The PDK used here is ASAP7 with modified .lib files: the timing, capacitance and power values were changed, while the .lef, .gds and wire RC files are unchanged. All results below are for the modified .lib, and differ from what the original PDK gives.

### src/rtl/gerador_codigo.sv
// gerador_codigo: code sequencer feeding the 5-bit-to-7-segment decoder.
// Steps `codigo` through 0..MAX_CODE at a prescaled rate. Two raw
// pushbuttons toggle run/pause and up/down. A valid/ready port loads an
// explicit code.
// Optional feature macro: GERADOR_DEBOUNCE_EN. When it is defined, each
// button gets a debounce counter. When it is undefined, the filtered
// level is simply the synchronized level.
// Debug: `estado` mirrors the FSM state (0 = PAUSA, 1 = RODA, 2 = CARREGA).

module gerador_codigo #(
  parameter int PRESCALE        = 50_000_000,
  parameter int MAX_CODE        = 19,
  parameter int DEBOUNCE_CYCLES = 1_000_000
) (
  input  logic       clk,
  input  logic       rst_n,
  input  logic       btn_pausa,
  input  logic       btn_sentido,
  input  logic       carga_valida,
  input  logic [4:0] carga_dado,
  output logic       carga_pronta,
  output logic [4:0] codigo,
  output logic       passo,
  output logic       rodando,
  output logic       desce,
  output logic       erro_carga,
  output logic [1:0] estado
);

  localparam int              PW       = (PRESCALE > 1) ? $clog2(PRESCALE) : 1;
  localparam logic [PW-1:0]   PRE_LAST = PW'(PRESCALE - 1);
  localparam logic [4:0]      MAX_C    = 5'(MAX_CODE);

  typedef enum logic [1:0] {
    PAUSA   = 2'd0,
    RODA    = 2'd1,
    CARREGA = 2'd2
  } estado_t;

  estado_t         st;
  estado_t         ret;
  logic [PW-1:0]   pre;

  // ---------------------------------------------------------------------
  // Button conditioning: bit 0 = pausa, bit 1 = sentido.
  // raw -> sync1 -> sync2 -> nivel (filtered) -> nivel_q (edge detect).
  // ---------------------------------------------------------------------
  logic [1:0] btn_raw;
  logic [1:0] sync1;
  logic [1:0] sync2;
  logic [1:0] nivel;
  logic [1:0] nivel_q;
  logic [1:0] evento;

  assign btn_raw = {btn_sentido, btn_pausa};

  // Two-flop synchronizer for the asynchronous pushbuttons.
  always_ff @(posedge clk or negedge rst_n) begin
    if (!rst_n) begin
      sync1 <= '0;
      sync2 <= '0;
    end else begin
      sync1 <= btn_raw;
      sync2 <= sync1;
    end
  end

`ifdef GERADOR_DEBOUNCE_EN
  localparam int            DW       = $clog2(DEBOUNCE_CYCLES + 1);
  localparam logic [DW-1:0] DEB_LAST = DW'(DEBOUNCE_CYCLES);

  logic [DW-1:0] cnt [2];

  // The level follows the input only after DEBOUNCE_CYCLES consecutive
  // cycles of disagreement. Any cycle of agreement restarts the count.
  always_ff @(posedge clk or negedge rst_n) begin
    if (!rst_n) begin
      nivel <= '0;
      for (int i = 0; i < 2; i++) begin
        cnt[i] <= '0;
      end
    end else begin
      for (int i = 0; i < 2; i++) begin
        if (sync2[i] != nivel[i]) begin
          if (cnt[i] == DEB_LAST) begin
            nivel[i] <= sync2[i];
            cnt[i]   <= '0;
          end else begin
            cnt[i] <= cnt[i] + DW'(1);
          end
        end else begin
          cnt[i] <= '0;
        end
      end
    end
  end
`else
  // No filtering: register the synchronized level directly.
  always_ff @(posedge clk or negedge rst_n) begin
    if (!rst_n) begin
      nivel <= '0;
    end else begin
      nivel <= sync2;
    end
  end
`endif

  // Previous filtered level, used for rising-edge detection.
  always_ff @(posedge clk or negedge rst_n) begin
    if (!rst_n) begin
      nivel_q <= '0;
    end else begin
      nivel_q <= nivel;
    end
  end

  // A rising edge of the filtered level lasts exactly one cycle.
  assign evento = nivel & ~nivel_q;

  logic pausa_ev;
  logic sentido_ev;

  assign pausa_ev   = evento[0];
  assign sentido_ev = evento[1];

  // ---------------------------------------------------------------------
  // Load handshake (valid/ready):
  //   A transfer happens on a rising edge where carga_valida and
  //   carga_pronta are both high. carga_valida may be held across cycles.
  //   carga_pronta is registered. It is low only while in CARREGA, so
  //   transfers can occur at most every second cycle.
  // ---------------------------------------------------------------------
  logic       transfer;
  logic       carga_ok;
  logic [4:0] carga_val;

  assign transfer  = carga_valida & carga_pronta;
  assign carga_ok  = (carga_dado <= MAX_C);
  assign carga_val = carga_ok ? carga_dado : 5'd0;

  // The toggle helper swaps PAUSA and RODA. CARREGA never appears as an argument.
  function automatic estado_t alterna(input estado_t s);
    return (s == RODA) ? PAUSA : RODA;
  endfunction

  // Next code in the chosen direction, wrapping within 0..MAX_CODE.
  function automatic logic [4:0] proximo(input logic [4:0] c, input logic d);
    if (d) begin
      return (c == 5'd0) ? MAX_C : (c - 5'd1);
    end else begin
      return (c >= MAX_C) ? 5'd0 : (c + 5'd1);
    end
  endfunction

  // A pausa event that coincides with a load, or arrives during CARREGA,
  // is applied to the state the load returns to.
  estado_t ret_alvo;
  estado_t ret_novo;

  assign ret_alvo = pausa_ev ? alterna(ret) : ret;
  assign ret_novo = pausa_ev ? alterna(st) : st;

  // Main FSM: state, prescaler, code and all registered outputs.
  always_ff @(posedge clk or negedge rst_n) begin
    if (!rst_n) begin
      st           <= PAUSA;
      ret          <= PAUSA;
      pre          <= '0;
      codigo       <= 5'd0;
      desce        <= 1'b0;
      passo        <= 1'b0;
      erro_carga   <= 1'b0;
      rodando      <= 1'b0;
      carga_pronta <= 1'b1;
    end else begin
      passo      <= 1'b0;
      erro_carga <= 1'b0;

      // Any step taken in this same cycle still reads the old direction.
      if (sentido_ev) begin
        desce <= ~desce;
      end

      case (st)
        CARREGA: begin
          st           <= ret_alvo;
          rodando      <= (ret_alvo == RODA);
          carga_pronta <= 1'b1;
          pre          <= '0;
        end

        default: begin
          if (transfer) begin
            // A load takes priority over a prescaler wrap in the same cycle.
            ret          <= ret_novo;
            st           <= CARREGA;
            rodando      <= 1'b0;
            carga_pronta <= 1'b0;
            pre          <= '0;
            codigo       <= carga_val;
            passo        <= (carga_val != codigo);
            erro_carga   <= ~carga_ok;
          end else if (st == RODA) begin
            if (pre == PRE_LAST) begin
              pre    <= '0;
              codigo <= proximo(codigo, desce);
              passo  <= 1'b1;
            end else begin
              pre <= pre + PW'(1);
            end
            // A pause that coincides with a step still lets the step happen.
            if (pausa_ev) begin
              st      <= PAUSA;
              rodando <= 1'b0;
            end
          end else if (pausa_ev) begin
            st      <= RODA;
            rodando <= 1'b1;
          end
        end
      endcase
    end
  end

  assign estado = st;

endmodule

### config.mk
export PLATFORM = asap7
export DESIGN_NAME = gerador_codigo
export DESIGN_NICKNAME = d
export VERILOG_FILES = /design/src/rtl/gerador_codigo.sv
export SDC_FILE = /design/constraint.sdc
export NUM_CORES = 1
export LEC_CHECK = 0
export BUFFER_PORTS_ARGS = -buffer_cell BUFx4_ASAP7_75t_R
export CAP_MARGIN = 20
export CORE_ASPECT_RATIO = 1.4
export CORE_MARGIN = 1
export CORE_UTILIZATION = 55
export CORNER = TC
export CTS_CLUSTER_SIZE = 8
export DETAILED_ROUTE_END_ITERATION = 12
export PLACE_DENSITY = 0.72
export REMOVE_ABC_BUFFERS = 1
export SYNTH_ARGS = -nofsm -noshare
export SYNTH_HDL_FRONTEND = slang
export SYNTH_SLANG_ARGS = --single-unit
export TC_NLDM_LIB_FILES = /design/modified/asap7sc7p5t_AO_RVT_TT_nldm_211120.lib /design/modified/asap7sc7p5t_INVBUF_RVT_TT_nldm_220122.lib /design/modified/asap7sc7p5t_OA_RVT_TT_nldm_211120.lib /design/modified/asap7sc7p5t_SIMPLE_RVT_TT_nldm_211120.lib /design/modified/asap7sc7p5t_SEQ_RVT_TT_nldm_220123.lib
### constraint.sdc
# times in ps, capacitances in fF
create_clock -name clk -period 450 [get_ports clk]
set_clock_uncertainty 10 [all_clocks]
set_input_delay 90 -clock clk [delete_from_list [all_inputs] [get_ports clk]]
set_output_delay 90 -clock clk [all_outputs]
set_load 1 [all_outputs]
### asap7_excerpts/config.mk
# Excerpt of asap7/config.mk
# The design's config.mk overrides what is set with ?=.
export DONT_USE_CELLS          = *x1p*_ASAP7* *xp*_ASAP7*
export DONT_USE_CELLS          += SDF* ICG*
export IO_PLACER_H             ?= M4
export IO_PLACER_V             ?= M5
export PLACE_DENSITY ?= 0.60
export MIN_ROUTING_LAYER       ?= M2
export MIN_CLK_ROUTING_LAYER   ?= M4
export MAX_ROUTING_LAYER       ?= M7
### asap7_excerpts/tech.lef
# Excerpt of asap7/lef/asap7_tech_1x_201209.lef
LAYER M2
  TYPE ROUTING ;
  DIRECTION HORIZONTAL ;
  WIDTH 0.018 ;
  PITCH 0.045 0.036 ;
END M2
LAYER M3
  TYPE ROUTING ;
  DIRECTION VERTICAL ;
  PITCH 0.036 ;
  WIDTH 0.018 ;
END M3
LAYER M4
  TYPE ROUTING ;
  DIRECTION HORIZONTAL ;
  PITCH 0.048 ;
  WIDTH 0.024 ;
END M4
LAYER M5
  TYPE ROUTING ;
  DIRECTION VERTICAL ;
  PITCH 0.048 ;
  WIDTH 0.024 ;
END M5
LAYER M6
  TYPE ROUTING ;
  DIRECTION HORIZONTAL ;
  PITCH 0.064 ;
  WIDTH 0.032 ;
END M6
LAYER M7
  TYPE ROUTING ;
  DIRECTION VERTICAL ;
  PITCH 0.064 ;
  WIDTH 0.032 ;
  TYPE ROUTING ;
  DIRECTION VERTICAL ;
END M7
# Excerpt of asap7/lef/asap7sc7p5t_28_R_1x_220121a.lef
SITE asap7sc7p5t
  CLASS CORE ;
  SIZE 0.054 BY 0.270 ;
END asap7sc7p5t
### asap7_excerpts/setRC.tcl
# Excerpt of asap7/setRC.tcl
# Resistance in kohm and capacitance in fF, per um of wire. Final timing uses extracted values instead.
set_layer_rc -layer M2 -resistance 4.62311E-02 -capacitance 1.84542E-01
set_layer_rc -layer M3 -resistance 3.63251E-02 -capacitance 1.53955E-01
set_layer_rc -layer M4 -resistance 2.03083E-02 -capacitance 1.89434E-01
set_layer_rc -layer M5 -resistance 1.93005E-02 -capacitance 1.71593E-01
set_layer_rc -layer M6 -resistance 1.18619E-02 -capacitance 1.76146E-01
set_layer_rc -layer M7 -resistance 1.25311E-02 -capacitance 1.47030E-01
set_wire_rc -signal -resistance 3.23151E-02 -capacitance 1.73323E-01
set_wire_rc -clock -resistance 5.13971E-02 -capacitance 1.44549E-01
### asap7_excerpts/modified/cells.lib
/* modified .lib (not the original values) */
/* An excerpt, not the whole library; the values are the modified ones that the flow read. It holds,
   for a selection of cell families, the type with the most instances after synthesis (run 1). Some
   cells of the worst setup path after layout (run 1) are included. Delay tables are given for some
   arcs of that path, cut to the rows and columns near its slews and loads. The other tables are
   samples, cut to their first index points. Units and nominal conditions, the same in each file,
   are given once. Other cells, attributes and tables are omitted. */
/* /design/modified/asap7sc7p5t_AO_RVT_TT_nldm_211120.lib (modified) */
library (asap7sc7p5t_AO_RVT_TT_nldm_211120) {
  delay_model : table_lookup;
  capacitive_load_unit (1,ff);
  leakage_power_unit : "1pW";
  time_unit : "1ps";
  voltage_unit : "1V";
  nom_voltage : 0.7;
  lu_table_template (delay_template_7x7_x1) {
    variable_1 : input_net_transition;
    variable_2 : total_output_net_capacitance;
  }
  cell (AO21x1_ASAP7_75t_R) {
    area : 0.08748;
    leakage_power () {
      value : 143.173;
    }
    pin (Y) {
      direction : output;
      function : "(A1 * A2) + (B)";
    }
    pin (A1) {
      direction : input;
      capacitance : 0.522663;
      rise_capacitance : 0.522663;
      fall_capacitance : 0.51463;
    }
    pin (A2) {
      direction : input;
      capacitance : 0.535819;
      rise_capacitance : 0.535819;
      fall_capacitance : 0.535433;
    }
    pin (B) {
      direction : input;
      capacitance : 0.536493;
      rise_capacitance : 0.530639;
      fall_capacitance : 0.536493;
    }
  }
  cell (AOI21x1_ASAP7_75t_R) {
    area : 0.11664;
    pin (Y) {
      direction : output;
      function : "(!A1 * !B) + (!A2 * !B)";
      timing () {
        related_pin : "A2";
        timing_sense : negative_unate;
        timing_type : combinational;
        cell_rise (delay_template_7x7_x1) {
          index_1 ("20, 40, 80");
          index_2 ("0.36, 0.72, 1.44");
          values ( \
            "13.0926, 14.8221, 18.0282", \
            "16.458, 18.5602, 22.4239", \
            "21.0467, 23.8583, 28.6821" \
          );
        }
      }
    }
    pin (A1) {
      direction : input;
      capacitance : 1.04577;
      rise_capacitance : 1.0329;
      fall_capacitance : 1.04577;
    }
    pin (A2) {
      direction : input;
      capacitance : 0.905492;
      rise_capacitance : 0.905492;
      fall_capacitance : 0.904717;
    }
    pin (B) {
      direction : input;
      capacitance : 1.06631;
      rise_capacitance : 1.06631;
      fall_capacitance : 1.06446;
    }
  }
}
/* /design/modified/asap7sc7p5t_INVBUF_RVT_TT_nldm_220122.lib (modified) */
library (asap7sc7p5t_INVBUF_RVT_TT_nldm_211120) {
  lu_table_template (delay_template_7x7_x1) {
    variable_1 : input_net_transition;
    variable_2 : total_output_net_capacitance;
  }
  cell (BUFx2_ASAP7_75t_R) {
    area : 0.0729;
    leakage_power () {
      value : 96.8625;
    }
    pin (Y) {
      direction : output;
      function : "A";
    }
    pin (A) {
      direction : input;
      capacitance : 0.544965;
      rise_capacitance : 0.544965;
      fall_capacitance : 0.544915;
    }
  }
  cell (BUFx3_ASAP7_75t_R) {
    area : 0.08748;
    pin (Y) {
      direction : output;
      function : "A";
      timing () {
        related_pin : "A";
        timing_sense : positive_unate;
        timing_type : combinational;
        cell_fall (delay_template_7x7_x1) {
          index_1 ("10, 20");
          index_2 ("5.76, 11.52, 23.04");
          values ( \
            "21.648, 27.5866, 38.8873", \
            "24.8958, 30.6837, 41.974" \
          );
        }
      }
    }
    pin (A) {
      direction : input;
      capacitance : 0.642182;
      rise_capacitance : 0.642182;
      fall_capacitance : 0.642157;
    }
  }
  cell (INVx1_ASAP7_75t_R) {
    area : 0.04374;
    leakage_power () {
      value : 51.1588;
    }
    pin (Y) {
      direction : output;
      function : "!A";
      timing () {
        related_pin : "A";
        timing_sense : negative_unate;
        timing_type : combinational;
        cell_rise (delay_template_7x7_x1) {
          index_1 ("5, 10, 20");
          index_2 ("0.72, 1.44");
          values ( \
            "9.53187, 13.5809", \
            "12.0051, 16.0299", \
            "15.9986, 21.0707" \
          );
        }
      }
    }
    pin (A) {
      direction : input;
      capacitance : 0.595131;
      rise_capacitance : 0.595131;
      fall_capacitance : 0.594861;
    }
  }
}
/* /design/modified/asap7sc7p5t_OA_RVT_TT_nldm_211120.lib (modified) */
library (asap7sc7p5t_OA_RVT_TT_nldm_211120) {
  lu_table_template (delay_template_7x7_x1) {
    variable_1 : input_net_transition;
    variable_2 : total_output_net_capacitance;
  }
  power_lut_template (power_template_7x7_x1) {
    variable_1 : input_transition_time;
    variable_2 : total_output_net_capacitance;
  }
  cell (OAI21x1_ASAP7_75t_R) {
    area : 0.11664;
    leakage_power () {
      value : 155.494;
    }
    pin (Y) {
      direction : output;
      function : "(!A1 * !A2) + (!B)";
      timing () {
        related_pin : "A1";
        timing_sense : negative_unate;
        timing_type : combinational;
        cell_rise (delay_template_7x7_x1) {
          index_1 ("5, 10, 20");
          index_2 ("0.72, 1.44");
          values ( \
            "8.57523, 10.9406", \
            "9.83434, 12.2234", \
            "12.446, 14.9591" \
          );
        }
      }
      internal_power () {
        related_pin : "B";
        when : "(!A1 * A2)";
        rise_power (power_template_7x7_x1) {
          index_1 ("5, 10");
          index_2 ("0.72, 1.44, 2.88");
          values ( \
            "0.289014, 0.292118, 0.297106", \
            "0.280595, 0.286217, 0.28826" \
          );
        }
      }
    }
    pin (A1) {
      direction : input;
      capacitance : 0.767556;
      rise_capacitance : 0.767556;
      fall_capacitance : 0.756965;
    }
    pin (A2) {
      direction : input;
      capacitance : 0.657223;
      rise_capacitance : 0.657223;
      fall_capacitance : 0.657171;
    }
    pin (B) {
      direction : input;
      capacitance : 0.862976;
      rise_capacitance : 0.861499;
      fall_capacitance : 0.862976;
    }
  }
}
/* /design/modified/asap7sc7p5t_SIMPLE_RVT_TT_nldm_211120.lib (modified) */
library (asap7sc7p5t_SIMPLE_RVT_TT_nldm_211120) {
  lu_table_template (delay_template_7x7_x1) {
    variable_1 : input_net_transition;
    variable_2 : total_output_net_capacitance;
  }
  power_lut_template (power_template_7x7_x1) {
    variable_1 : input_transition_time;
    variable_2 : total_output_net_capacitance;
  }
  cell (AND3x1_ASAP7_75t_R) {
    area : 0.08748;
    leakage_power () {
      value : 108.821;
    }
    pin (Y) {
      direction : output;
      function : "(A * B * C)";
      timing () {
        related_pin : "A";
        timing_sense : positive_unate;
        timing_type : combinational;
        cell_rise (delay_template_7x7_x1) {
          index_1 ("5, 10, 20");
          index_2 ("0.72, 1.44, 2.88");
          values ( \
            "19.4938, 22.8602, 28.6172", \
            "20.6471, 24.0555, 29.7465", \
            "23.1979, 26.5084, 32.2554" \
          );
        }
      }
      internal_power () {
        related_pin : "C";
        rise_power (power_template_7x7_x1) {
          index_1 ("5, 10, 20");
          index_2 ("0.72, 1.44, 2.88");
          values ( \
            "0.0519209, 0.0541858, 0.0566201", \
            "0.0502135, 0.0523746, 0.0548235", \
            "0.0476964, 0.0496572, 0.0508736" \
          );
        }
      }
    }
    pin (A) {
      direction : input;
      capacitance : 0.536677;
      rise_capacitance : 0.536083;
      fall_capacitance : 0.536677;
    }
    pin (B) {
      direction : input;
      capacitance : 0.503244;
      rise_capacitance : 0.503244;
      fall_capacitance : 0.492402;
    }
    pin (C) {
      direction : input;
      capacitance : 0.502584;
      rise_capacitance : 0.502584;
      fall_capacitance : 0.490742;
    }
  }
  cell (NAND2x1_ASAP7_75t_R) {
    area : 0.08748;
    leakage_power () {
      value : 75.7255;
    }
    pin (Y) {
      direction : output;
      function : "(!A) + (!B)";
      timing () {
        related_pin : "A";
        timing_sense : negative_unate;
        timing_type : combinational;
        cell_rise (delay_template_7x7_x1) {
          index_1 ("5, 10");
          index_2 ("0.72, 1.44, 2.88");
          values ( \
            "14.0091, 18.0108, 25.8158", \
            "16.3249, 20.4579, 28.2369" \
          );
        }
      }
    }
    pin (A) {
      direction : input;
      capacitance : 0.802048;
      rise_capacitance : 0.802048;
      fall_capacitance : 0.772717;
    }
    pin (B) {
      direction : input;
      capacitance : 0.802168;
      rise_capacitance : 0.800963;
      fall_capacitance : 0.802168;
    }
  }
  cell (NOR2x1_ASAP7_75t_R) {
    area : 0.08748;
    leakage_power () {
      value : 105.861;
    }
    pin (Y) {
      direction : output;
      function : "(!A * !B)";
      timing () {
        related_pin : "A";
        timing_sense : negative_unate;
        timing_type : combinational;
        cell_rise (delay_template_7x7_x1) {
          index_1 ("5, 10, 20");
          index_2 ("0.72, 1.44, 2.88");
          values ( \
            "8.54645, 11.13, 16.2197", \
            "9.93105, 12.535, 17.6512", \
            "12.1294, 15.0269, 20.1705" \
          );
        }
      }
    }
    pin (A) {
      direction : input;
      capacitance : 0.981333;
      rise_capacitance : 0.944468;
      fall_capacitance : 0.981333;
    }
    pin (B) {
      direction : input;
      capacitance : 0.996836;
      rise_capacitance : 0.996836;
      fall_capacitance : 0.994416;
    }
  }
  cell (OR2x2_ASAP7_75t_R) {
    area : 0.08748;
    pin (Y) {
      direction : output;
      function : "(A) + (B)";
      timing () {
        related_pin : "A";
        timing_sense : positive_unate;
        timing_type : combinational;
        cell_fall (delay_template_7x7_x1) {
          index_1 ("20, 40, 80");
          index_2 ("1.44, 2.88, 5.76, 11.52");
          values ( \
            "34.3594, 38.6757, 45.8406, 58.5076", \
            "40.2153, 44.568, 51.8116, 64.3954", \
            "48.7968, 53.4067, 60.8635, 73.8181" \
          );
        }
      }
    }
    pin (A) {
      direction : input;
      capacitance : 0.390172;
      rise_capacitance : 0.381503;
      fall_capacitance : 0.390172;
    }
    pin (B) {
      direction : input;
      capacitance : 0.400988;
      rise_capacitance : 0.400988;
      fall_capacitance : 0.40006;
    }
  }
  cell (OR3x1_ASAP7_75t_R) {
    area : 0.08748;
    leakage_power () {
      value : 148.18;
    }
    pin (Y) {
      direction : output;
      function : "(A) + (B) + (C)";
    }
    pin (A) {
      direction : input;
      capacitance : 0.455462;
      rise_capacitance : 0.455462;
      fall_capacitance : 0.453847;
    }
    pin (B) {
      direction : input;
      capacitance : 0.425858;
      rise_capacitance : 0.417142;
      fall_capacitance : 0.425858;
    }
    pin (C) {
      direction : input;
      capacitance : 0.426078;
      rise_capacitance : 0.416549;
      fall_capacitance : 0.426078;
    }
  }
  cell (TIEHIx1_ASAP7_75t_R) {
    area : 0.04374;
    leakage_power () {
      value : 0.955748;
    }
    pin (H) {
      direction : output;
      function : "1";
    }
  }
  cell (XNOR2x2_ASAP7_75t_R) {
    area : 0.16038;
    leakage_power () {
      value : 198.691;
    }
    pin (Y) {
      direction : output;
      function : "(A * B) + (!A * !B)";
      timing () {
        related_pin : "A";
        timing_sense : positive_unate;
        timing_type : combinational;
        when : "B";
        cell_rise (delay_template_7x7_x1) {
          index_1 ("5, 10");
          index_2 ("1.44, 2.88");
          values ( \
            "22.791, 26.6373", \
            "23.9926, 27.8385" \
          );
        }
      }
    }
    pin (A) {
      direction : input;
      capacitance : 0.982382;
      rise_capacitance : 0.978077;
      fall_capacitance : 0.982382;
    }
    pin (B) {
      direction : input;
      capacitance : 0.949751;
      rise_capacitance : 0.949751;
      fall_capacitance : 0.844128;
    }
  }
}
/* /design/modified/asap7sc7p5t_SEQ_RVT_TT_nldm_220123.lib (modified) */
library (asap7sc7p5t_SEQ_RVT_TT_nldm_220123) {
  lu_table_template (delay_template_7x7) {
    variable_1 : input_net_transition;
    variable_2 : total_output_net_capacitance;
  }
  power_lut_template (passive_power_template_7x1) {
    variable_1 : input_transition_time;
  }
  cell (DFFASRHQNx1_ASAP7_75t_R) {
    area : 0.37908;
    leakage_power () {
      value : 300.097;
    }
    pin (QN) {
      direction : output;
      function : "IQN";
      timing () {
        related_pin : "CLK";
        timing_sense : non_unate;
        timing_type : rising_edge;
        cell_fall (delay_template_7x7) {
          index_1 ("10, 20, 40");
          index_2 ("1.44, 2.88");
          values ( \
            "59.2593, 68.2559", \
            "62.5847, 71.5831", \
            "68.1931, 77.1942" \
          );
        }
      }
    }
    pin (CLK) {
      direction : input;
      capacitance : 0.388835;
      rise_capacitance : 0.388835;
      fall_capacitance : 0.387321;
      internal_power () {
        when : "(!D * !RESETN * !SETN * !QN)";
        rise_power (passive_power_template_7x1) {
          index_1 ("5, 10, 20");
          values ( \
            "0.157538, 0.155824, 0.152945" \
          );
        }
      }
    }
    pin (D) {
      direction : input;
      capacitance : 0.47181;
      rise_capacitance : 0.47181;
      fall_capacitance : 0.469354;
    }
    pin (RESETN) {
      direction : input;
      capacitance : 0.621424;
      rise_capacitance : 0.621424;
      fall_capacitance : 0.619352;
    }
    pin (SETN) {
      direction : input;
      capacitance : 0.906738;
      rise_capacitance : 0.904882;
      fall_capacitance : 0.906738;
    }
    ff (IQN,IQNN) {
      clear : "!SETN";
      clocked_on : "CLK";
      next_state : "!D";
      preset : "!RESETN";
    }
  }
}
(results with the modified .lib)
# Yosys cells after proc, flatten, opt, wreduce, memory -nomap -nowiden
# Index checks and enable logic that the tools add are counted.
# W data, S select, Z words.
# totals
ff_bits,48
inputBits,10
word_cells,71
# op_classes
n_addsub,3
magnitude_cmp,2
n_eq_ne,6
n_mux,33
bitwise_logic,6
reduce_logical,8
# ops
op,count
$mux W26,4
$mux W5,7
$add A26 B1 Y26 const B,1
$eq A26 B26 Y1 const B,1
$mux W1,15
$mux W2,7
$eq A2 B1 Y1 const B,3
$reduce_bool A2 Y1,3
$reduce_bool A3 Y1,2
$add A5 B1 Y5 const B,1
$ge A5 B5 Y1 const B,1
$le A5 B5 Y1 const B,1
$logic_not A5 Y1,1
$ne A5 B5 Y1,1
$sub A5 B1 Y5 const B,1
$not A1 Y1,3
$reduce_and A3 Y1,1
$and A2 B2 Y2,1
$eq A2 B2 Y1 const B,1
$not A2 Y2,1
$reduce_and A2 Y1,1
$and A1 B1 Y1,1

# Logic depth before layout (Yosys ltp)
# Gate-level depths: netlist (run 1).
# logic_depth
depth_word,6
ltp_mapped,8
depth_no_buf,5

# Worst setup path before layout (run 1)
# No wires, ideal clock.
# synth_path
kind,reg-to-reg
start,register pre[9]
end,register pre[24]
setup_time_ps,24.2
arrival_ps,315.3
t_required_ps,415.8
path_slack_ps,100.5
path_stages_with_launch,6
path_buffers,0
period_less_slack_ps,349.5
path_cell_list,DFFASRHQNx1 -> OR4x1 -> OR5x1 -> OR4x1 -> OR4x1 -> NAND2x2
# synth_via
elab_chain_cells,5
word_cells_on_any_way,6
cone_classes,add/sub: 1; eq/ne: 1; mux: 4
# synth_lines
element,line_no,text
"start, declared",42,logic [PW-1:0] pre;
"start signal, assigned",209,pre <= pre + PW'(1);
$add A26 B1 Y26 or $eq A26 B26 Y1 (tied branches),"209, 204",
$mux W26 *,204,if (pre == PRE_LAST) begin
$mux W26 *,203,end else if (st == RODA) begin
$mux W26 *,193,if (transfer) begin
$mux W26 *,184,case (st)
# Mark *: on every way between the ends. The rest lies on a longest branch, timed or not. The select of a mux whose other input is x is not followed.
# A chain may end at the register's enable or synchronous reset.

# Worst setup path in the final report (run 1)
# layout_path
start,register pre[0]
end,register pre[17]
# The elaborated chain is that of the path after synthesis.

# Use of the excerpt's cells after synthesis (run 1)
# synth_cell_usage
cell,count,area_um2
DFFASRHQNx1,48,18.196
INVx1,32,1.400
AND3x1,21,1.837
OAI21x1,20,2.333
OR3x1,18,1.575
BUFx2,18,1.312
OR2x2,13,1.137
NAND2x1,12,1.050
NOR2x1,9,0.787
XNOR2x2,7,1.123
AO21x1,7,0.612
AOI21x1,5,0.583
TIEHIx1,1,0.044
other types (18),77,8.938
all cells,288,40.926

# Worst setup path after layout (run 1), arc by arc
# With extracted wires. A load is pins plus wire; the timer also models wire resistance, so a delay can differ from the table's value at that load.
# layout_path_start
kind,reg-to-reg
launch_clock_arrival_ps,49.2
# layout_path_arcs
cell,arc,edge_in_out,wire_delay_in_ps,input_transition_ps,load_cap_fF,arc_delay_ps
DFFASRHQNx1,CLK to QN,rise to fall,0.0,34.5,2.78,74.9
OR3x1,C to Y,fall to fall,0.3,37.5,3.70,58.9
OR2x2,A to Y,fall to fall,0.3,41.4,4.76,49.4
OR4x1,A to Y,fall to fall,0.4,30.0,0.74,47.6
BUFx3,A to Y,fall to fall,0.1,17.8,9.45,27.1
OR5x1,E to Y,fall to fall,1.6,25.1,1.00,64.2
AOI21x1,A2 to Y,fall to rise,0.1,23.3,0.55,14.6
# layout_path_end
arrival_ps,388.6
t_required_ps,472.1
path_slack_ps,83.5

(results with the modified .lib)
==> results of run 1 <==
## cell families (layout without fill, tap and decap cells)
| family | Yosys count | after routing | share of synthesized area [%] |
|---|---|---|---|
| AOI/OAI and AO/OA | 66 | 66 | 18.81 |
| xor gates and xnor gates | 12 | 12 | 4.703 |
| DFF | 48 | 48 | 44.46 |
| other | 1 | 48 | 0.1069 |
| buffers and inverters | 51 | 63 | 6.983 |
| and+or+nand+nor | 110 | 110 | 24.94 |
## layer usage
metal	up-vias	global-route usage (%)	wire length, µm
M1	1073	-	-
M2	1610	15.89	256
M3	139	18.71	401
M4	21	2.078	46
M5	0	2.907	26
M6	0	0	0
M7	-	0	0
## path summary, 6_finish.rpt
check,endpoint,cells past startpoint,start
max,pre[17]$_DFFE_PN0P_,6,pre[0]$_DFFE_PN0P_
min,sync1[1]$_DFF_PN0_,1,btn_sentido
max reg2reg,pre[17]$_DFFE_PN0P_,6,pre[0]$_DFFE_PN0P_
min reg2reg,nivel[0]$_DFF_PN0_,1,sync2[0]$_DFF_PN0_
max in group asynchronous,carga_pronta$_DFFE_PN1P_,1,rst_n
min in group asynchronous,sync1[1]$_DFF_PN0_,1,rst_n
## layout make-up
| class | instances | area [µm²] | area share (%) |
|---|---|---|---|
| Timing Repair Buffer | 23 | 2.318 | 4.978 |
| Clock inverter | 3 | 0.2041 | 0.4383 |
| Inverter | 32 | 1.400 | 3.006 |
| Multi-Input combinational cell | 188 | 19.83 | 42.58 |
| Tie cell | 48 | 2.100 | 4.508 |
| Clock buffer | 5 | 0.3645 | 0.7827 |
| Sequential cell | 48 | 18.20 | 39.07 |
| Tap cell | 74 | 2.158 | 4.634 |
## per-stage QoR
step           worst slack, ps  util (%)  hold slack [ps]  cells
3_5_place_dp             89.93     63.63            40.15    413
3_3_place_gp             92.84     63.63            39.09    413
4_1_cts                  84.78     64.42            28.11    421
2_1_floorplan            85.71         -            39.04    316
6_report                 83.48     64.42            29.72    421
5_1_grt                  71.20     64.42            23.73    421
## Yosys cell counts, drive strengths merged, types with 2 or more instances
master     instances
OA21               8
AO22               2
BUF               19
OR5                3
NOR2               9
AO221              2
AND2              11
INV               32
OAI21             20
DFFASRHQN         48
AND5               4
AO21               7
AND4               3
OR2               13
AOI21              5
OR3               18
XOR2               5
OR4               14
NAND2             13
XNOR2              7
AO32               4
AND3              21
OA211             14
## registers in the layout, summed over array words and instances (netlist names)
signal,count
erro_carga,1
passo,1
ret,2
estado,2
sync2,2
sync1,2
pre,26
rodando,1
desce,1
nivel,2
carga_pronta,1
codigo,5
nivel_q,2
## where the power goes
| group | total (W) | internal, W | switching [W] |
|---|---|---|---|
| Clock | 0.0000469 | 0.0000106 | 0.0000363 |
| Sequential | 0.0000770 | 0.0000632 | 0.0000138 |
| Combinational | 0.0000540 | 0.0000262 | 0.0000277 |
| Total | 0.000178 | 0.000100 | 0.0000778 |
==> impl_metrics.xml, run 1 <==
<?xml version="1.0" encoding="UTF-8"?>
<metrics>
  <group name="synth">
    <metric name="synthArstFlopShare" unit="%">100.0</metric>
    <metric name="synth_top_cell_area_share" unit="%">44.46</metric>
    <metric name="syn-cell-area" unit="µm²">40.93</metric>
    <metric name="synth_cell_types" unit="">31</metric>
    <metric name="synth_top_cells_by_area" unit="">DFFASRHQNx1_ASAP7_75t_R 44%, OAI21x1_ASAP7_75t_R 5.7%, AND3x1_ASAP7_75t_R 4.5%, OA211x2_ASAP7_75t_R 4.0%, OR3x1_ASAP7_75t_R 3.8%</metric>
    <metric name="yosys_most_used_dff" unit="">DFFASRHQNx1_ASAP7_75t_R</metric>
    <metric name="synth_seq_cells" unit="">48</metric>
    <metric name="largest_area_contributor_in_the_synthesized_netlist" unit="">DFFASRHQNx1_ASAP7_75t_R</metric>
    <metric name="synth.yosys.seq_area_share" unit="%">44.46</metric>
    <metric name="netlist_instances" unit="">288</metric>
    <metric name="synth_warnings" unit="">1</metric>
    <metric name="syn_avg_cell_area" unit="µm²">0.1421</metric>
  </group>
  <group name="die">
    <metric name="die_h" unit="µm">12.21</metric>
    <metric name="core" unit="µm²">72.29</metric>
    <metric name="ioPinCount" unit="">22</metric>
    <metric name="core.rowCount" unit="">37</metric>
    <metric name="initial_utilization" unit="%">56.62</metric>
    <metric name="fp.dieW" unit="µm">9.290</metric>
    <metric name="fp.dieArea" unit="µm²">113.4</metric>
  </group>
  <group name="worst_setup_path">
    <metric name="critical_path_peak_fanout" unit="">14</metric>
    <metric name="worst-endpoint-required" unit="ps">472</metric>
    <metric name="endpoint_kind" unit="">flip-flop</metric>
    <metric name="critical_path.top_delay_family" unit="">simple AND/OR/NAND/NOR gates</metric>
    <metric name="critical_path.cell_chain" unit="">OR3x1 -&gt; OR2x2 -&gt; OR4x1 -&gt; BUFx3 -&gt; OR5x1 -&gt; AOI21x1</metric>
    <metric name="worst-setup-path-type" unit="">flip-flop to flip-flop</metric>
    <metric name="cp_num_buf_inv" unit="">1</metric>
    <metric name="arrival" unit="ps">389</metric>
    <metric name="timing.critical_path.slowest_stage_cell" unit="">DFFASRHQNx1_ASAP7_75t_R</metric>
    <metric name="reg2reg_slack" unit="ps">83</metric>
    <metric name="cp-start-kind" unit="">flip-flop</metric>
    <metric name="critical_path.max_stage_delay" unit="ps">75</metric>
  </group>
  <group name="sta">
    <metric name="relSlewSlack" unit="%">61.40</metric>
    <metric name="layout_min_cycle_time" unit="ps">366.5</metric>
    <metric name="fin_crit_sh" unit="%">81.45</metric>
    <metric name="max_clock_freq" unit="MHz">2728</metric>
    <metric name="hold_violations" unit="">0</metric>
    <metric name="final_max_slew_viol_count" unit="">0</metric>
    <metric name="worst_slew_pin_slew" unit="ps">123.5</metric>
    <metric name="setup_viol" unit="">0</metric>
    <metric name="total_negative_slack_for_setup_checks" unit="ps">0</metric>
    <metric name="rsz0062_at_grt" unit="">no</metric>
  </group>
  <group name="global_route">
    <metric name="grt_pass1_wl" unit="mm">1.216</metric>
    <metric name="vias_in_the_first_global_route" unit="">2665</metric>
    <metric name="globalRouteOverflowTotal" unit="">0</metric>
    <metric name="grtUsageTotal" unit="%">8.175</metric>
    <metric name="maximum_number_of_pins_on_one_net_before_global_route_repair" unit="">49</metric>
  </group>
  <group name="final_layout">
    <metric name="area.growth.synth_to_final" unit="%">13.79</metric>
    <metric name="fin_area" unit="µm²">46.57</metric>
    <metric name="layout.nets" unit="">356</metric>
    <metric name="drive_gt1_share" unit="%">26.51</metric>
    <metric name="antennaDiodeCount" unit="">0</metric>
    <metric name="fillerInstances" unit="">430</metric>
    <metric name="most-common-layout-cells" unit="">48 x DFFASRHQNx1_ASAP7_75t_R, 48 x TIEHIx1_ASAP7_75t_R, 32 x INVx1_ASAP7_75t_R</metric>
  </group>
  <group name="clock_network">
    <metric name="numCtsBuffers" unit="">5</metric>
    <metric name="cts_h_tree_depth" unit="">2</metric>
    <metric name="hold_buffers" unit="">0</metric>
    <metric name="clkLatencyLatePin" unit="ps">49</metric>
    <metric name="cts.root.buffer_cell" unit="">BUFx2_ASAP7_75t_R</metric>
    <metric name="cts_sink_cnt" unit="">48</metric>
    <metric name="max-clock-path-buffers" unit="">2</metric>
    <metric name="cts.reportedPaths.clkPinSlew" unit="ps">35</metric>
    <metric name="cts.repair.resized" unit="">0</metric>
    <metric name="postCtsSetupRepairBufs" unit="">0</metric>
    <metric name="cts_tree" unit="">done</metric>
  </group>
  <group name="drt">
    <metric name="drt_first_iter_violations" unit="">40</metric>
    <metric name="firstDrtPassIters" unit="">3</metric>
    <metric name="detail-route-antenna-nets" unit="">0</metric>
    <metric name="drc_errors" unit="">0</metric>
    <metric name="detail_route.vias_per_cell" unit="">6.753</metric>
    <metric name="route.vias.total" unit="">2843</metric>
    <metric name="route.final.wire_length" unit="µm">730</metric>
    <metric name="routed_wire_length_per_instance" unit="µm">1.734</metric>
  </group>
  <group name="place">
    <metric name="placer_congestion" unit="">0.5906</metric>
    <metric name="dpl-instance-area" unit="µm²">46.00</metric>
    <metric name="port_buffers" unit="">21</metric>
    <metric name="post-dp-hpwl" unit="µm">538.8</metric>
  </group>
  <group name="power_and_ir_drop">
    <metric name="static-leakage-power" unit="nW">36.99</metric>
    <metric name="power" unit="W">0.0001779</metric>
    <metric name="ir_worst_vdd" unit="mV">1.378</metric>
    <metric name="power_density" unit="mW/mm²">3820</metric>
  </group>
  <group name="status">
    <metric name="outcome" unit="">finished, final reports clean</metric>
  </group>
  <group name="worst_hold_path">
    <metric name="hold_path_class" unit="">input port to flip-flop</metric>
  </group>
  <group name="run">
    <metric name="max-cap-violations" unit="">0</metric>
  </group>
</metrics>
Note: power is estimated with default switching activity, not from simulation.
==> inputs of run 2 (changes only) <==
==> constraint.sdc (replaced) <==
# times in ps, capacitances in fF
create_clock -name clk -period 370 [get_ports clk]
set_clock_uncertainty 10 [all_clocks]
set_input_delay 74 -clock clk [delete_from_list [all_inputs] [get_ports clk]]
set_output_delay 74 -clock clk [all_outputs]
set_load 1 [all_outputs]
(results with the modified .lib)
==> run 2 against run 1 <==
Compared with the run above:
- wire length rose by 2.6%
- fmax up 3.2%
- power grew 24%
- core utilization increased by 0.99 points
- sequential power grew 21%
- critical path depth is 1 lower
- sequential cell count unchanged
- clock power is 28% higher
- clock-buffer cell count did not move
- highest routed layer unchanged
==> impl_metrics.xml, run 2 (synthesized netlist as in run 1, its figures left out) <==
<?xml version="1.0" encoding="UTF-8"?>
<metrics>
  <group name="worst_setup_path">
    <metric name="endpoint_kind" unit="">flip-flop</metric>
    <metric name="worst-setup-path-type" unit="">flip-flop to flip-flop</metric>
    <metric name="critical_path.max_stage_delay" unit="ps">72</metric>
    <metric name="worst-endpoint-required" unit="ps">392</metric>
    <metric name="cp-start-kind" unit="">flip-flop</metric>
    <metric name="crit_path_frequent_cell" unit="">OR4x1_ASAP7_75t_R</metric>
    <metric name="timing.critical_path.slowest_stage_cell" unit="">DFFASRHQNx1_ASAP7_75t_R</metric>
    <metric name="critical_path.cell_chain" unit="">OR4x1 -&gt; OR5x1 -&gt; OR4x1 -&gt; OR4x1 -&gt; NAND2x2</metric>
    <metric name="critical_path.top_delay_family" unit="">simple AND/OR/NAND/NOR gates</metric>
    <metric name="arrival" unit="ps">377</metric>
    <metric name="cp_num_buf_inv" unit="">0</metric>
    <metric name="critical_path_peak_fanout" unit="">4</metric>
  </group>
  <group name="worst_hold_path">
    <metric name="hold_path_class" unit="">input port to flip-flop</metric>
  </group>
  <group name="place">
    <metric name="placer_congestion" unit="">0.5863</metric>
    <metric name="dpl-instance-area" unit="µm²">46.67</metric>
    <metric name="port_buffers" unit="">21</metric>
    <metric name="post-dp-hpwl" unit="µm">555</metric>
  </group>
  <group name="final_layout">
    <metric name="fin_area" unit="µm²">47.28</metric>
    <metric name="drive_gt1_share" unit="%">27.97</metric>
    <metric name="most-common-layout-cells" unit="">48 x DFFASRHQNx1_ASAP7_75t_R, 48 x TIEHIx1_ASAP7_75t_R, 32 x INVx1_ASAP7_75t_R</metric>
    <metric name="multi_input_area" unit="µm²">19.83</metric>
    <metric name="largest_reg_flops" unit="">26</metric>
    <metric name="largest_reg_by_ff_count" unit="">pre</metric>
    <metric name="area.growth.synth_to_final" unit="%">15.53</metric>
    <metric name="layout.nets" unit="">363</metric>
    <metric name="top_regs" unit="">pre: 26 flops, codigo: 5 flops</metric>
    <metric name="fillerInstances" unit="">420</metric>
    <metric name="antennaDiodeCount" unit="">0</metric>
    <metric name="ff_latch_area" unit="µm²">18.20</metric>
  </group>
  <group name="die">
    <metric name="ioPinCount" unit="">22</metric>
    <metric name="fp.dieArea" unit="µm²">113.4</metric>
    <metric name="core" unit="µm²">72.29</metric>
    <metric name="core.rowCount" unit="">37</metric>
    <metric name="fp.dieW" unit="µm">9.290</metric>
    <metric name="die_h" unit="µm">12.21</metric>
    <metric name="initial_utilization" unit="%">56.62</metric>
  </group>
  <group name="drt">
    <metric name="detail-route-antenna-nets" unit="">0</metric>
    <metric name="route.final.wire_length" unit="µm">749</metric>
    <metric name="routed_wire_length_per_instance" unit="µm">1.750</metric>
    <metric name="drc_errors" unit="">0</metric>
    <metric name="drt_first_iter_violations" unit="">71</metric>
    <metric name="detail_route.vias_per_cell" unit="">6.600</metric>
    <metric name="firstDrtPassIters" unit="">3</metric>
    <metric name="route.vias.total" unit="">2825</metric>
  </group>
  <group name="clock_network">
    <metric name="max-clock-path-buffers" unit="">2</metric>
    <metric name="cts_h_tree_depth" unit="">2</metric>
    <metric name="postCtsSetupRepairBufs" unit="">0</metric>
    <metric name="clkLatencyLatePin" unit="ps">50</metric>
    <metric name="cts_tree" unit="">done</metric>
    <metric name="numCtsBuffers" unit="">5</metric>
    <metric name="cts.reportedPaths.clkPinSlew" unit="ps">36</metric>
    <metric name="cts_sink_cnt" unit="">48</metric>
    <metric name="cts.root.buffer_cell" unit="">BUFx2_ASAP7_75t_R</metric>
    <metric name="cts.repair.resized" unit="">0</metric>
    <metric name="hold_buffers" unit="">0</metric>
  </group>
  <group name="sta">
    <metric name="relSlewSlack" unit="%">72.42</metric>
    <metric name="hold_violations" unit="">0</metric>
    <metric name="total_negative_slack_for_setup_checks" unit="ps">0</metric>
    <metric name="setup_viol" unit="">0</metric>
    <metric name="max_clock_freq" unit="MHz">2815</metric>
    <metric name="final_max_slew_viol_count" unit="">0</metric>
    <metric name="fin_crit_sh" unit="%">96.01</metric>
    <metric name="rsz0062_at_grt" unit="">no</metric>
    <metric name="worst_slew_pin_slew" unit="ps">88.26</metric>
    <metric name="layout_min_cycle_time" unit="ps">355.2</metric>
  </group>
  <group name="power_and_ir_drop">
    <metric name="static-leakage-power" unit="nW">38.20</metric>
    <metric name="ir_worst_vdd" unit="mV">1.771</metric>
    <metric name="power_density" unit="mW/mm²">4667</metric>
  </group>
  <group name="global_route">
    <metric name="grtUsageTotal" unit="%">8.407</metric>
    <metric name="grt_pass1_wl" unit="mm">1.241</metric>
    <metric name="globalRouteOverflowTotal" unit="">0</metric>
    <metric name="maximum_number_of_pins_on_one_net_before_global_route_repair" unit="">49</metric>
    <metric name="vias_in_the_first_global_route" unit="">2663</metric>
  </group>
  <group name="run">
    <metric name="max-cap-violations" unit="">0</metric>
  </group>
  <group name="status">
    <metric name="outcome" unit="">finished, final reports clean</metric>
  </group>
</metrics>
-- run 2: cell count changes in the layout (fill, tap and decap cells not counted), sizes merged --
cell | previous run | this run
BUF | 28 | 35
-- run 2: path summary, 6_finish.rpt --
check	end	cells past startpoint	startpoint	slack, ps
worst min register to register	nivel_q[1]$_DFF_PN0_	1	nivel[1]$_DFF_PN0_	37
worst max register to register	pre[24]$_DFFE_PN0P_	5	pre[8]$_DFFE_PN0P_	15
worst min-delay path	sync1[0]$_DFF_PN0_	1	btn_pausa	13
worst max-delay path	pre[24]$_DFFE_PN0P_	5	pre[8]$_DFFE_PN0P_	15
max in group asynchronous	carga_pronta$_DFFE_PN1P_	1	rst_n	279
min in group asynchronous	sync1[1]$_DFF_PN0_	1	rst_n	19
-- run 2: power by group --
group / leakage, nW / internal (W) / switching (W)
clock: 0.524 / 0.0000138 / 0.0000463
sequential: 8.01 / 0.0000769 / 0.0000166
combinational: 29.7 / 0.0000332 / 0.0000339
-- run 2: area by class of cell --
class / instances / share of cell area [%]
clock inverter: 3 / 0.5242
tie: 48 / 4.440
inverter: 32 / 2.960
clock buffer: 5 / 0.7709
sequential: 48 / 38.48
timing repair buffer: 30 / 6.321
tap: 74 / 4.564
multi-input combinational: 188 / 41.94
-- run 2: stage by stage --
step / utilization [%] / std cells / setup WS, ps / power [W] / hold slack (ps)
6_report: 65.41 / 428 / 14.77 / 0.0002207 / 13.15
5_1_grt: 65.41 / 428 / 4.241 / 0.0002344 / 5.603
4_1_cts: 65.41 / 428 / 14.68 / 0.0002226 / 11.00
3_5_place_dp: 64.56 / 420 / 18.61 / 0.0001629 / 39.71
3_3_place_gp: 64.56 / 420 / 21.95 / 0.0001615 / 39.26
2_1_floorplan: - / 316 / 5.713 / 0.0001437 / 37.60
-- run 2: layer usage --
metal	vias to the layer above	routed length [µm]	global-route usage, %	share of wire, %
M1	1087	-	-	-
M2	1591	266	16.92	36
M3	129	415	19.03	55
M4	18	45	1.971	6.0
M5	0	21	2.796	2.8
M6	0	0	0	0
M7	-	0	0	0
